### src/rtl/ones_pkg.sv
// Shared definitions for the ones-count post-processing blocks behind the
// 32-bit popcount stage.
package ones_pkg;

    localparam int ONES_CNT_W   = 6;
    localparam int ONES_CNT_MAX = 32;

    typedef enum logic {
        ST_IDLE = 1'b0,
        ST_ACC  = 1'b1
    } ones_state_e;

    function automatic int sum_width(input int len, input int max_val);
        return $clog2(len * max_val + 1);
    endfunction

endpackage

### src/rtl/ones_minmax.sv
// Running min/max tracker. Clear and sample may coincide: the sample then
// seeds the fresh run, which is how back-to-back windows avoid a dead cycle.
module ones_minmax
    import ones_pkg::*;
#(
    parameter int CNT_W = ONES_CNT_W
) (
    input  logic             sys_clk,
    input  logic             in_rst_n,
    input  logic [CNT_W-1:0] smp,
    input  logic             en,
    input  logic             clr,
    input  logic             ld,
    output logic [CNT_W-1:0] out_max,
    output logic [CNT_W-1:0] out_min
);

    logic [CNT_W-1:0] run_max_q, run_max_d;
    logic [CNT_W-1:0] run_min_q, run_min_d;
    logic [CNT_W-1:0] out_max_q, out_max_d;
    logic [CNT_W-1:0] out_min_q, out_min_d;
    logic [CNT_W-1:0] base_max;
    logic [CNT_W-1:0] base_min;

    always_comb begin
        base_max  = clr ? '0 : run_max_q;
        base_min  = clr ? '1 : run_min_q;
        run_max_d = base_max;
        run_min_d = base_min;
        out_max_d = out_max_q;
        out_min_d = out_min_q;
        if (en) begin
            if (smp > base_max) run_max_d = smp;
            if (smp < base_min) run_min_d = smp;
        end
        // Output capture uses the completed run, never the coinciding sample.
        if (ld) begin
            out_max_d = run_max_q;
            out_min_d = run_min_q;
        end
    end

    always_ff @(posedge sys_clk or negedge in_rst_n) begin
        if (!in_rst_n) begin
            run_max_q <= '0;
            run_min_q <= '1;
            out_max_q <= '0;
            out_min_q <= '0;
        end else begin
            run_max_q <= run_max_d;
            run_min_q <= run_min_d;
            out_max_q <= out_max_d;
            out_min_q <= out_min_d;
        end
    end

    assign out_max = out_max_q;
    assign out_min = out_min_q;

endmodule

### src/rtl/ones_window_acc.sv
// Windowed accumulator of per-word ones counts: reports window total,
// min/max and density alarms once every WIN_LEN accepted samples.
module ones_window_acc
    import ones_pkg::*;
#(
    parameter int CNT_W   = ONES_CNT_W,
    parameter int CNT_MAX = ONES_CNT_MAX,
    parameter int WIN_LEN = 16,
    parameter int THR_HI  = 400,
    parameter int THR_LO  = 64,
    localparam int SUM_W  = sum_width(WIN_LEN, CNT_MAX)
) (
    input  logic             sys_clk,
    input  logic             in_rst_n,
    input  logic             in_vld,
    input  logic [CNT_W-1:0] in_cnt,
    input  logic             in_clr,
    output logic             out_vld,
    output logic [SUM_W-1:0] out_sum,
    output logic [CNT_W-1:0] out_max,
    output logic [CNT_W-1:0] out_min,
    output logic             out_alarm_hi,
    output logic             out_alarm_lo,
    output logic             out_err
);

    localparam int SC_W = $clog2(WIN_LEN + 1);
    localparam logic [SC_W-1:0]  WIN_LEN_V = SC_W'(WIN_LEN);
    localparam logic [CNT_W-1:0] CNT_MAX_V = CNT_W'(CNT_MAX);

    function automatic logic [CNT_W-1:0] sat_cnt(input logic [CNT_W-1:0] c);
        return (c > CNT_MAX_V) ? CNT_MAX_V : c;
    endfunction

    function automatic logic above_hi(input logic [SUM_W-1:0] s);
        return {{(32-SUM_W){1'b0}}, s} > $unsigned(THR_HI);
    endfunction

    function automatic logic below_lo(input logic [SUM_W-1:0] s);
        return {{(32-SUM_W){1'b0}}, s} < $unsigned(THR_LO);
    endfunction

    ones_state_e      state_q, state_d;
    logic [SUM_W-1:0] acc_q, acc_d;
    logic [SC_W-1:0]  smp_cnt_q, smp_cnt_d;
    logic             err_q, err_d;
    logic             vld_q, vld_d;
    logic [SUM_W-1:0] sum_q, sum_d;
    logic             hi_q, hi_d;
    logic             lo_q, lo_d;

    logic             accept;
    logic             close;
    logic [CNT_W-1:0] smp_sat;

    assign accept  = in_vld & ~in_clr;
    assign smp_sat = sat_cnt(in_cnt);
    assign close   = (state_q == ST_ACC) && (smp_cnt_q == WIN_LEN_V);

    always_comb begin
        state_d   = state_q;
        acc_d     = acc_q;
        smp_cnt_d = smp_cnt_q;
        err_d     = err_q;
        vld_d     = 1'b0;
        sum_d     = sum_q;
        hi_d      = hi_q;
        lo_d      = lo_q;
        if (in_clr) begin
            state_d   = ST_IDLE;
            acc_d     = '0;
            smp_cnt_d = '0;
            err_d     = 1'b0;
        end else begin
            if (accept && (in_cnt > CNT_MAX_V)) err_d = 1'b1;
            case (state_q)
                ST_IDLE: begin
                    if (accept) begin
                        state_d   = ST_ACC;
                        acc_d     = SUM_W'(smp_sat);
                        smp_cnt_d = SC_W'(1);
                    end
                end
                ST_ACC: begin
                    if (close) begin
                        vld_d = 1'b1;
                        sum_d = acc_q;
                        hi_d  = above_hi(acc_q);
                        lo_d  = below_lo(acc_q);
                        // A sample in the closing cycle opens the next window.
                        if (accept) begin
                            acc_d     = SUM_W'(smp_sat);
                            smp_cnt_d = SC_W'(1);
                        end else begin
                            state_d   = ST_IDLE;
                            acc_d     = '0;
                            smp_cnt_d = '0;
                        end
                    end else if (accept) begin
                        acc_d     = acc_q + SUM_W'(smp_sat);
                        smp_cnt_d = smp_cnt_q + SC_W'(1);
                    end
                end
                default: state_d = ST_IDLE;
            endcase
        end
    end

    always_ff @(posedge sys_clk or negedge in_rst_n) begin
        if (!in_rst_n) begin
            state_q   <= ST_IDLE;
            acc_q     <= '0;
            smp_cnt_q <= '0;
            err_q     <= 1'b0;
            vld_q     <= 1'b0;
            sum_q     <= '0;
            hi_q      <= 1'b0;
            lo_q      <= 1'b0;
        end else begin
            state_q   <= state_d;
            acc_q     <= acc_d;
            smp_cnt_q <= smp_cnt_d;
            err_q     <= err_d;
            vld_q     <= vld_d;
            sum_q     <= sum_d;
            hi_q      <= hi_d;
            lo_q      <= lo_d;
        end
    end

    ones_minmax #(
        .CNT_W(CNT_W)
    ) u_minmax (
        .sys_clk (sys_clk),
        .in_rst_n(in_rst_n),
        .smp     (smp_sat),
        .en      (accept),
        .clr     (in_clr | close),
        .ld      (close & ~in_clr),
        .out_max (out_max),
        .out_min (out_min)
    );

    assign out_vld      = vld_q;
    assign out_sum      = sum_q;
    assign out_alarm_hi = hi_q;
    assign out_alarm_lo = lo_q;
    assign out_err      = err_q;

endmodule

### config.mk
export PLATFORM = ihp-sg13g2
export DESIGN_NAME = ones_window_acc
export DESIGN_NICKNAME = d
export VERILOG_FILES = /design/src/rtl/ones_pkg.sv /design/src/rtl/ones_minmax.sv /design/src/rtl/ones_window_acc.sv
export SDC_FILE = /design/constraint.sdc
export NUM_CORES = 1
export LEC_CHECK = 0
export BUFFER_PORTS_ARGS = -buffer_cell sg13g2_buf_4
export CAP_MARGIN = 0
export CORE_MARGIN = 24
export CORE_UTILIZATION = 54
export DETAILED_ROUTE_END_ITERATION = 6
export HOLD_SLACK_MARGIN = 0.06
export PLACE_DENSITY = 0.75
export SLEW_MARGIN = 30
export SYNTH_ARGS = -nofsm -noshare
export SYNTH_HDL_FRONTEND = slang
export SYNTH_SLANG_ARGS = --single-unit
### constraint.sdc
create_clock -name sys_clk -period 1.9 [get_ports sys_clk]
set_clock_uncertainty 0.05 [all_clocks]
set_input_delay 0.19 -clock sys_clk [delete_from_list [all_inputs] [get_ports sys_clk]]
set_output_delay 0.19 -clock sys_clk [all_outputs]
set_load 0.05 [all_outputs]
# Word-level counts from Yosys, hierarchy flattened
# Cells that the tools add are included.
# word_totals
regBits	54
latch_bits	0
mem_bits_rw	0
romBits	0
out_inout_bits	26
word_cells	60
mem_count	0
# op_classes
addsub	2
multipliers	0
n_div	0
order_cmp	5
n_eq_ne	3
shifts	0
mux	28
bitwise	5
reduce_logical	5
# op_table
operator	count
2-to-1 mux 6 bit	8
2-to-1 mux 10 bit	4
2-to-1 mux 5 bit	4
one-hot mux 10 bit (2 select lines)	1
adder 10 x 6 -> 10 bit	1
greater-than comparator 10 x 9 -> 1 bit (second input constant)	1
less-than comparator 10 x 7 -> 1 bit (second input constant)	1
one-hot mux 5 bit (2 select lines)	1
2-to-1 mux 1 bit	9
greater-than comparator 6 bit	1
greater-than comparator 6 bit (second input constant)	1
less-than comparator 6 bit	1
adder 5 x 1 -> 5 bit (second input constant)	1
equality test 5 bit (second input constant)	1
inequality test 4 x 2 -> 1 bit (second input constant)	1
inequality test 3 bit (second input constant)	1
AND reduction 3 bit	1
bitwise AND 1 bit	2
logical AND 1 bit	2
NOT 1 bit	2
one-hot mux 1 bit (2 select lines)	1
AND reduction 2 bit	1
nonzero test 2 bit	1
bitwise OR 1 bit	1

# Longest topological paths before layout
# Gate-level depths: netlist of run 1.
# logic_depth
depth_word	7
mapped_depth	7

# By module
# Synthesis of run 1 repeated with hierarchy kept, for this count alone.
# hier_totals
hier_cells	315
area_unflattened_um2	5312.3
# modules_own_cells
mod	instances	cells_per_inst	area_each_um2
ones_window_acc	1	195	3160.6
ones_minmax	1	120	2151.7

# Least setup slack after synthesis of run 1
# OpenSTA, ideal clock, no wires.
# synth_path
kind	reg2reg
startpoint	register smp_cnt_q[0]
endpoint	register u_minmax.run_max_q[3]
arrival_ns	1.171
required_time_ns	1.728
setup_slack_ns	0.557
stages_incl_launch_ff	8
n_path_buf	1
period_less_slack_ns	1.343
path_cell_list	dfrbpq_1 nor3_2 nand3_1 buf_4 nand3_1 o21ai_1 a221oi_1 mux2_1
# synth_via
elab_chain_cells	7
# synth_lines
element	line	text
start: declaration	ones_window_acc.sv:45	logic [SC_W-1:0] smp_cnt_q, smp_cnt_d;
start signal: assignment	ones_window_acc.sv:122	smp_cnt_q <= smp_cnt_d;
equality test 5 bit (*)	ones_window_acc.sv:58	assign close = (state_q == ST_ACC) && (smp_cnt_q == WIN_LEN_V);
logical AND 1 bit (*)	ones_window_acc.sv:58	
bitwise OR 1 bit (*)	ones_window_acc.sv:138	.clr (in_clr | close),
2-to-1 mux 6 bit (*)	ones_minmax.sv:26	base_max = clr ? '0 : run_max_q;
greater-than comparator 6 bit	ones_minmax.sv:33	if (smp > base_max) run_max_d = smp;
2-to-1 mux 6 bit	ones_minmax.sv:33	
2-to-1 mux 6 bit (*)	ones_minmax.sv:32	if (en) begin
net u_minmax.run_max_d[3]	ones_minmax.sv:18	logic [CNT_W-1:0] run_max_q, run_max_d;
end signal: assignment	ones_minmax.sv:50	run_max_q <= run_max_d;
end: declaration	ones_minmax.sv:18	
# The timed path passes the listed nets; every way through them passes the cells marked *.
# A chain may end at the register's enable or synchronous reset.

# Worst setup path in the final report of run 1
# layout_path
startpoint	register smp_cnt_q[0]
endpoint	register acc_q[8]
# layout_via
elab_chain_cells	5
word_cells_on_any_way	7
cone_classes	eq/ne (2); mux (3); reduce/logical (2)
# layout_lines
element	line	text
equality test 5 bit (*)	ones_window_acc.sv:58	
logical AND 1 bit (*)	ones_window_acc.sv:58	
2-to-1 mux 10 bit	ones_window_acc.sv:85	if (close) begin
one-hot mux 10 bit (2 select lines)	ones_window_acc.sv:76	case (state_q)
2-to-1 mux 10 bit	ones_window_acc.sv:69	if (in_clr) begin
end signal: assignment	ones_window_acc.sv:112	acc_q <= '0;
end signal: assignment	ones_window_acc.sv:121	acc_q <= acc_d;
end: declaration	ones_window_acc.sv:44	logic [SUM_W-1:0] acc_q, acc_d;
# Mark *: on every way between the ends. The rest lies on a longest branch, timed or not.

==> results of run 1 <==
==> critical path, stage by stage (launching register included) <==
cell and delay, ps:
dfrbpq_1 240, nor3_2 130, nand3_1 250, buf_1 170, nand3_1 130, nand4_1 270
or3_1 190, a21oi_1 70
==> stage by stage <==
stage | power, W | setup slack, ps | instance area, um2 | instances | hold WS (ps)
floorplan | 0.00172 | 557 | 5400 | 341 | 222
global placement | 0.00179 | 372 | 6000 | 390 | 226
detailed placement | 0.00179 | 316 | 6000 | 390 | 230
CTS | 0.00220 | 298 | 6160 | 402 | 91.2
global route | 0.00227 | 123 | 6160 | 402 | 81.1
finish | 0.00219 | 266 | 6160 | 402 | 101
==> cells by family (layout without fill, tap and decap cells) <==
logic type | count (synthesis) | count (layout)
xor+xnor | 5 | 5
flops | 54 | 54
mux | 18 | 18
compound gates | 93 | 93
simple gates | 137 | 137
buf+inv | 34 | 95
==> worst paths after layout <==
| kind | end | depth (start not counted) | slack (ps) |
|---|---|---|---|
| max | acc_q[8] | 7 | 270 |
| min reg2reg | u_minmax.out_min[2] | 2 | 240 |
| max in group asynchronous | u_minmax.run_min_q[0] | 3 | 1160 |
| max reg2reg | acc_q[8] | 7 | 270 |
| min in group sys_clk | acc_q[0] | 3 | 100 |
| min | out_sum[8] | 1 | 100 |
==> per-layer routing <==
layer / vias to the layer above / GRT usage [%] / share of wire (%)
Metal5: - / 0 / 0.49
Metal4: 4 / 0.252 / 5.4
Metal3: 83 / 10.8 / 47
Metal1: 1365 / - / -
Metal2: 1145 / 15.9 / 47
==> sequential cells by signal (all words and copies together) (netlist names) <==
register and cells:
u_minmax.run_max_q 6, acc_q 10, u_minmax.out_max 6, out_alarm_hi 1, state_q 1, out_err 1
u_minmax.run_min_q 6, out_alarm_lo 1, u_minmax.out_min 6, out_sum 10, smp_cnt_q 5, out_vld 1
==> final cells by class <==
cell class / count / area (um2) / area share (%)
clock buffers: 9 / 131 / 2.12
inverters: 20 / 109 / 1.77
repair buffers: 64 / 749 / 12.2
multi-input cells: 253 / 2510 / 40.8
clock inverters: 2 / 10.9 / 0.177
flip-flops and latches: 54 / 2650 / 43.0
==> placed cells by master, fill, tap and decap left out <==
cell type / n
xnor2_1: 1
a22oi_1: 7
mux2_2: 1
a21o_1: 7
nand3_1: 14
buf_2: 3
a21oi_1: 22
buf_8: 1
mux2_1: 17
dfrbpq_1: 54
nand2_1: 36
and3_1: 4
nor2_1: 31
nor2b_1: 6
nand2b_1: 9
buf_4: 44
buf_1: 24
or2_1: 1
o21ai_1: 49
dlygate4sd3_1: 1
nor3_1: 12
nor3_2: 2
a221oi_1: 8
and2_1: 9
or4_1: 1
nand4_1: 3
inv_1: 22
xor2_1: 4
or3_1: 2
nor4_1: 6
and4_1: 1
==> power by group through the flow <==
stage          registers, W  clock network [W]  logic (W)
2_1_floorplan       0.00161                  0   0.000114
3_3_place_gp        0.00161                  0   0.000176
3_5_place_dp        0.00162                  0   0.000178
4_1_cts             0.00159           0.000426   0.000179
5_1_grt             0.00160           0.000471   0.000201
6_report            0.00159           0.000416   0.000180
==> what timing repair did <==
| action | CTS | global route |
|---|---|---|
| hold endpoints to repair | 1 | 0 |
| hold buffers | 1 | 0 |
| setup endpoints to repair | 0 | 0 |
==> results.txt, run 1 <==
First-pass GRT wire length: 16500 um
Routed wire length: 10100 um
Post-Syn Nets: 351
Die Wd: 148 um
Site Rows: 25
Slew HR: 84.3%
Drt drc: 0
Clk sinks: 54
Hold Vio Cnt, Final: 0
Metal2 WL: 4760 um
All-Layer GR Usage: 6.58%
Critical Path Fanout Max: 7
Simple-gate area share of the yosys netlist: 22.0%
Post-synthesis cell type count: 30
Largest cells by area after synthesis: dfrbpq_1, o21ai_1, mux2_1
Net Switching: 0.000374 W
Min Clock Period, post-route: 1630 ps
# fillers: 489
Arr. time, crit path: 1690 ps
Largest family of logic cells by synthesized area: simple AND/OR/NAND/NOR gates
# setup viols final: 0
Core area: 9430 um2
Least-Margin Pin Slew: 395 ps
Worst-case vdd ir drop: 3.37 mV
Yosys warning total: 1
Die height: 148 um
Io pins: 36
Count of pins over their slew limit: 0
Post-CTS setup buffers: 0
CTS tree: done
RSZ-0062 raised after global routing: false
Critical path launch point: smp_cnt_q[0]
Run status: finished clean
Initial core utilization: 57.2%
Tap cells: 0
R2r startpoint: smp_cnt_q[0]
Mux contribution to synthesized area: 6.09%
Vias per inst: 6.46
DR iter-0 viols: 205
Most instantiated library cell after synthesis: dfrbpq_1
Pleak: 236 nW
Post-Syn Area: 5400 um2
Clock-pin slew on the worst setup and hold paths: 50 ps
NumNets Final: 412
DP Wirelength: 8100 um
Vias in the first global route: 2611
Area delta synth->final: 14.1%
Ratio of cells with drive above 1 in the final layout: 12.7%
Via count: 2597
Critical Path Source Type: flop
Cells after synthesis: 341
Hold/Removal Path Class: in2async
Clock root buffer: buf_4
Worst Setup End Kind: flop
Final Wtd Congestion: 0.518
Fin util: 65.3%
Num CTS Buffers: 9
Period utilisation layout: 86.0%
Yosys top cell area share: 49.0%
Clock power frac: 19.0%
Crit path kind: reg2reg
Drt wl/cell: 25.0 um
H-tree depth: 3
Synth Register Bits: 54
Final setup TNS: 0 ps
Critical path data required time: 1960 ps
DRT Pass-1 Iters: 4
Most used DFF post-synth: dfrbpq_1
Register area share after synthesis: 49.0%
Antenna Cells: 0
Comb pwr share: 8.2%
Insertion delay to the later sink of the worst-skew pair: 240 ps
Grt ovf: 0
Post-CTS resize count: 0
Internal power: 0.00181 W
Max Freq: 612 MHz
Sw frac: 17.1%
DRT antenna net count: 0
Avg Inst Size Synth: 15.8 um2
Compound-Gate Fraction of Synth Area: 17.1%
Power per standard cell area: 356 nW/um2
Die area: 21900 um2
Post-synthesis xor/xnor area fraction: 1.35%
Sequential power share: 72.8%
Metal4 routed WL: 541 um
I/O Buffers: 35
Post-synth top area cell: dfrbpq_1
Antenna violations before repair: 0
Max-fanout violation count: 0
DR WL Metal3: 4720 um
Max clock buf depth: 2
Synth top cells by count: dfrbpq_1, o21ai_1, nand2_1
Max Cap Viol: 0
Largest net degree at the start of global routing: 9
No activity file was read; power rests on OpenSTA's default activity.
==> run 2, diff against run 1 <==
- CORE_UTILIZATION: 54 -> 50
- PLACE_DENSITY: 0.75 -> 0.7
==> run 2 against run 1 <==
  * Fmax fell by 0.74%
  * Clock power rose by 2%
  * Cell area fell by 0.44%
  * Hold slack got worse by 10 ps
  * Global-route usage fell by 0.26 points
  * Critical path depth did not move
  * Sequential cell count did not move
  * Sequential share of layout area rose by 0.19 points
  * Combinational power barely moved
  * Sequential power barely moved
  * Clock-buffer cell count did not move
  * Largest cell class unchanged
==> results.txt, run 2 (synthesized netlist as in run 1, its figures left out) <==
Final Wtd Congestion: 0.505
Metal4 routed WL: 325 um
Period utilisation layout: 86.6%
Slew HR: 85.3%
Routed wire length: 10500 um
Vias in the first global route: 2632
Run status: finished clean
Clock root buffer: buf_4
Clock-pin slew on the worst setup and hold paths: 60 ps
NumNets Final: 411
Die height: 152 um
DRT Pass-1 Iters: 4
Via count: 2615
CTS tree: done
Max-fanout violation count: 0
Pleak: 289 nW
Count of pins over their slew limit: 0
Num CTS Buffers: 9
Critical Path Source Type: flop
Vias per inst: 6.52
Max clock buf depth: 2
Site Rows: 26
Initial core utilization: 53.0%
Fin util: 60.1%
Largest net degree at the start of global routing: 9
Setup slack after layout: 254 ps
Core area: 10200 um2
Layout Cells excl Fill: 401
Crit path kind: reg2reg
Antenna violations before repair: 0
Power per standard cell area: 359 nW/um2
Tap cells: 0
Post-CTS setup buffers: 0
Pre-CTS WS: 253 ps
First-pass GRT wire length: 16800 um
RSZ-0062 raised after global routing: false
Cells after DPL: 389
Worst Setup End Kind: flop
Least-Margin Pin Slew: 369 ps
I/O Buffers: 35
Leading cell type in the layout, fill and taps excluded: dfrbpq_1
Hold Vio Cnt, Final: 0
Post-route cell area: 6130 um2
Critical path data required time: 1970 ps
Final setup TNS: 0 ps
Metal2 WL: 5230 um
CTS hold repair buffers: 1
DRT antenna net count: 0
Post-CTS resize count: 0
DP Wirelength: 8090 um
Die area: 23100 um2
Drt drc: 0
Area delta synth->final: 13.6%
Insertion delay to the later sink of the worst-skew pair: 250 ps
Grt ovf: 0
DR WL Metal3: 4950 um
Antenna Cells: 0
Worst-case vdd ir drop: 3.83 mV
Critical Path Fanout Max: 7
Die Wd: 152 um
Worst Hold Depth: 3
Max Cap Viol: 0
Max Freq: 607 MHz
Arr. time, crit path: 1720 ps
Clk sinks: 54
Ratio of cells with drive above 1 in the final layout: 12.0%
Io pins: 36
H-tree depth: 3
# setup viols final: 0
Min Clock Period, post-route: 1650 ps
Worst reg-to-reg path cell count: 7
Most frequent cells in the layout: dfrbpq_1, o21ai_1, buf_4, nand2_1, nor2_1
All-Layer GR Usage: 6.33%
Hold/Removal Path Class: in2reg
Drt wl/cell: 26.3 um
Dpl cell area: 5970 um2
DR iter-0 viols: 197
## run 2: changes by cell type in the layout (fill, tap and decap cells not counted), sizes merged
cell	change
buf	-1
## run 2: power by group
group | switching [W] | internal [W]
logic | 0.000115 | 0.0000673
clock network | 0.000246 | 0.000178
registers | 0.0000252 | 0.00157
total | 0.000387 | 0.00181
## run 2: layout make-up
cell class / instances / area (um2)
clock buffer: 9 / 131
clock inverter: 2 / 10.9
fill: 522 / 4060
inverter: 20 / 109
multi-input combinational: 253 / 2510
sequential: 54 / 2650
timing repair buffer: 63 / 722
## run 2: worst paths after layout
kind / slack [ps] / start / endpoint
worst max-delay path: 250 / smp_cnt_q[0] / u_minmax.run_max_q[0]
worst min-delay path: 90 / in_vld / u_minmax.run_max_q[5]
worst max register to register: 250 / smp_cnt_q[0] / u_minmax.run_max_q[0]
worst min register to register: 240 / u_minmax.out_min[1] / u_minmax.out_min[1]
max in group asynchronous: 1150 / in_rst_n / u_minmax.out_min[2]
min in group asynchronous: 120 / in_rst_n / smp_cnt_q[2]
## run 2: layer usage
metal   GRT usage (%)  vias to the layer above  share of wire [%]
Metal1              -                     1364                  -
Metal3           10.3                       70                 47
Metal5              0                        -               0.44
Metal4          0.116                        6                3.1
Metal2           15.5                     1175                 50
## run 2: worst max-delay path, stage by stage (launching register included)
cell	delay, ps
dfrbpq_1	240
nor3_2	140
nand3_1	230
buf_1	180
nand3_1	70
o21ai_1	60
a221oi_1	350
mux2_1	230
## run 2: stage by stage
stage | hold WS [ps] | power, W
global route | 83.6 | 0.00228
floorplan | 222 | 0.00172
global placement | 225 | 0.00179
detailed placement | 229 | 0.00179
finish | 91.0 | 0.00220
CTS | 82.9 | 0.00221
==> run 3, diff against run 2 <==
- MAX_ROUTING_LAYER: default -> Metal4
- SLEW_MARGIN: 30 -> 10
==> run 3 against run 2 <==
  * Via count up 0.42%
  * Core utilization unchanged
  * Sequential power about the same
  * Register-to-register slack about the same
  * Sequential cell count unchanged
  * Combinational power about the same
  * Hold slack worse by 1.4 ps
  * Die area unchanged
  * Critical path type unchanged
==> results.txt, run 3 (synthesized netlist as in run 1, its figures left out) <==
Run status: finished clean
I/O Buffers: 35
Antenna Cells: 0
Max Freq: 602 MHz
Metal2 WL: 5250 um
DRT antenna net count: 0
DP Wirelength: 8090 um
Sw frac: 17.7%
Site Rows: 26
All-Layer GR Usage: 8.78%
Max Cap Viol: 0
Initial core utilization: 53.0%
Metal3 GRT Util: 10.4%
Post-CTS setup buffers: 0
Crit path kind: reg2reg
Metal4 routed WL: 337 um
Register area: 2650 um2
Num CTS Buffers: 9
Drt wl/cell: 26.4 um
DR WL Metal3: 4980 um
First-pass GRT wire length: 16900 um
Clock-pin slew on the worst setup and hold paths: 60 ps
Clock power frac: 19.4%
Grt ovf: 0
Die height: 152 um
Vias in the first global route: 2664
Area of the multi-input gates: 2510 um2
Area delta synth->final: 13.6%
Layout Cells excl Fill: 401
Metal4 usage: 0.155%
Max-fanout violation count: 0
Insertion delay to the later sink of the worst-skew pair: 250 ps
Leading cell type in the layout, fill and taps excluded: dfrbpq_1
Critical path's slowest cell: a221oi_1
Net Switching: 0.000390 W
GR peak layer: Metal2
Period utilisation layout: 87.4%
Routed wire length: 10600 um
Worst-path cell chain: nor3_2 -> nand3_1 -> buf_1 -> nand3_1 -> o21ai_1 -> a221oi_1 -> mux2_1
Vias per inst: 6.55
Largest net degree at the start of global routing: 9
Count of pins over their slew limit: 0
Tap cells: 0
Final Wtd Congestion: 0.624
# fillers: 522
Internal power: 0.00181 W
Io pins: 36
CP most frequent cell: nand3_1
Least-Margin Pin Slew: 375 ps
Pleak: 289 nW
DRT Pass-1 Iters: 4
Cells after DPL: 389
Min Clock Period, post-route: 1660 ps
Critical Path Source Type: flop
Ratio of cells with drive above 1 in the final layout: 12.0%
Sequential power share: 72.3%
Worst-case vdd ir drop: 3.81 mV
Drt drc: 0
Clk sinks: 54
Via count: 2626
Dpl cell area: 5970 um2
Post-route cell area: 6130 um2
Hold Vio Cnt, Final: 0
Worst Setup End Kind: flop
Clock root buffer: buf_4
Core area: 10200 um2
Die area: 23100 um2
Critical Path Fanout Max: 7
Most frequent cells in the layout: dfrbpq_1, o21ai_1, buf_4, nand2_1, nor2_1
Fin util: 60.1%
Metal2 Usage GRT: 15.4%
Comb pwr share: 8.3%
RSZ-0062 raised after global routing: false
Power per standard cell area: 359 nW/um2
Hold/Removal Path Class: in2reg
Final setup TNS: 0 ps
Critical path data required time: 1980 ps
# setup viols final: 0
Die Wd: 152 um
DR iter-0 viols: 182
NumNets Final: 411
Slew HR: 85.0%
Arr. time, crit path: 1740 ps
Max clock buf depth: 2
Largest stage delay, worst path: 360 ps
H-tree depth: 3
CTS tree: done
Antenna violations before repair: 0
## run 3: power by group through the flow
stage	Combinational, W	Clock (W)	Sequential, W
after floorplan	0.000114	0	0.00161
after global placement	0.000176	0	0.00162
after detailed placement	0.000178	0	0.00162
after CTS	0.000181	0.000437	0.00159
after global routing	0.000203	0.000486	0.00159
final	0.000183	0.000427	0.00159
## run 3: layer usage
layer	share of wire [%]	vias to the layer above
Metal5	0	-
Metal4	3.2	0
Metal3	47	75
Metal2	50	1189
Metal1	-	1362
## run 3: path summary, 6_finish.rpt
kind / startpoint / endpoint / slack, ps / depth (start not counted)
max in group asynchronous: in_rst_n / u_minmax.out_min[5] / 1150 / 3
hold / removal: in_vld / u_minmax.run_max_q[5] / 90 / 3
setup / recovery: smp_cnt_q[0] / u_minmax.run_max_q[0] / 240 / 7
setup reg to reg: smp_cnt_q[0] / u_minmax.run_max_q[0] / 240 / 7
hold reg to reg: u_minmax.out_min[1] / u_minmax.out_min[1] / 240 / 2
min in group asynchronous: in_rst_n / u_minmax.run_max_q[1] / 110 / 1
## run 3: final cells by class
type                    instances  area share, %
flip-flops and latches         54           43.2
repair buffers                 63           11.8
clock inverters                 2          0.178
clock buffers                   9           2.13
multi-input cells             253           41.0
inverters                      20           1.78
## run 3: worst max-delay path: cells and delay by family, from the launching register on
kind	cells	cell delay [ps]
AND/OR/NAND/NOR	3	440
AO/OA/AOI/OAI	2	420
flip-flops	1	240
buffers and inverters	1	180
multiplexers	1	240
## run 3: timing repair
action / CTS / global route
endpoints found under the hold margin: 3 / 0
gates resized for setup: 0 / 0
hold buffers: 1 / 0
## run 3: per-stage QoR
step                total power, W  hold WS, ps  setup WS [ps]
global placement           0.00179          225            341
CTS                        0.00221         82.9            242
floorplan                  0.00172          222            557
global route               0.00228         84.3           93.4
finish                     0.00220         89.6            239
detailed placement         0.00179          229            253
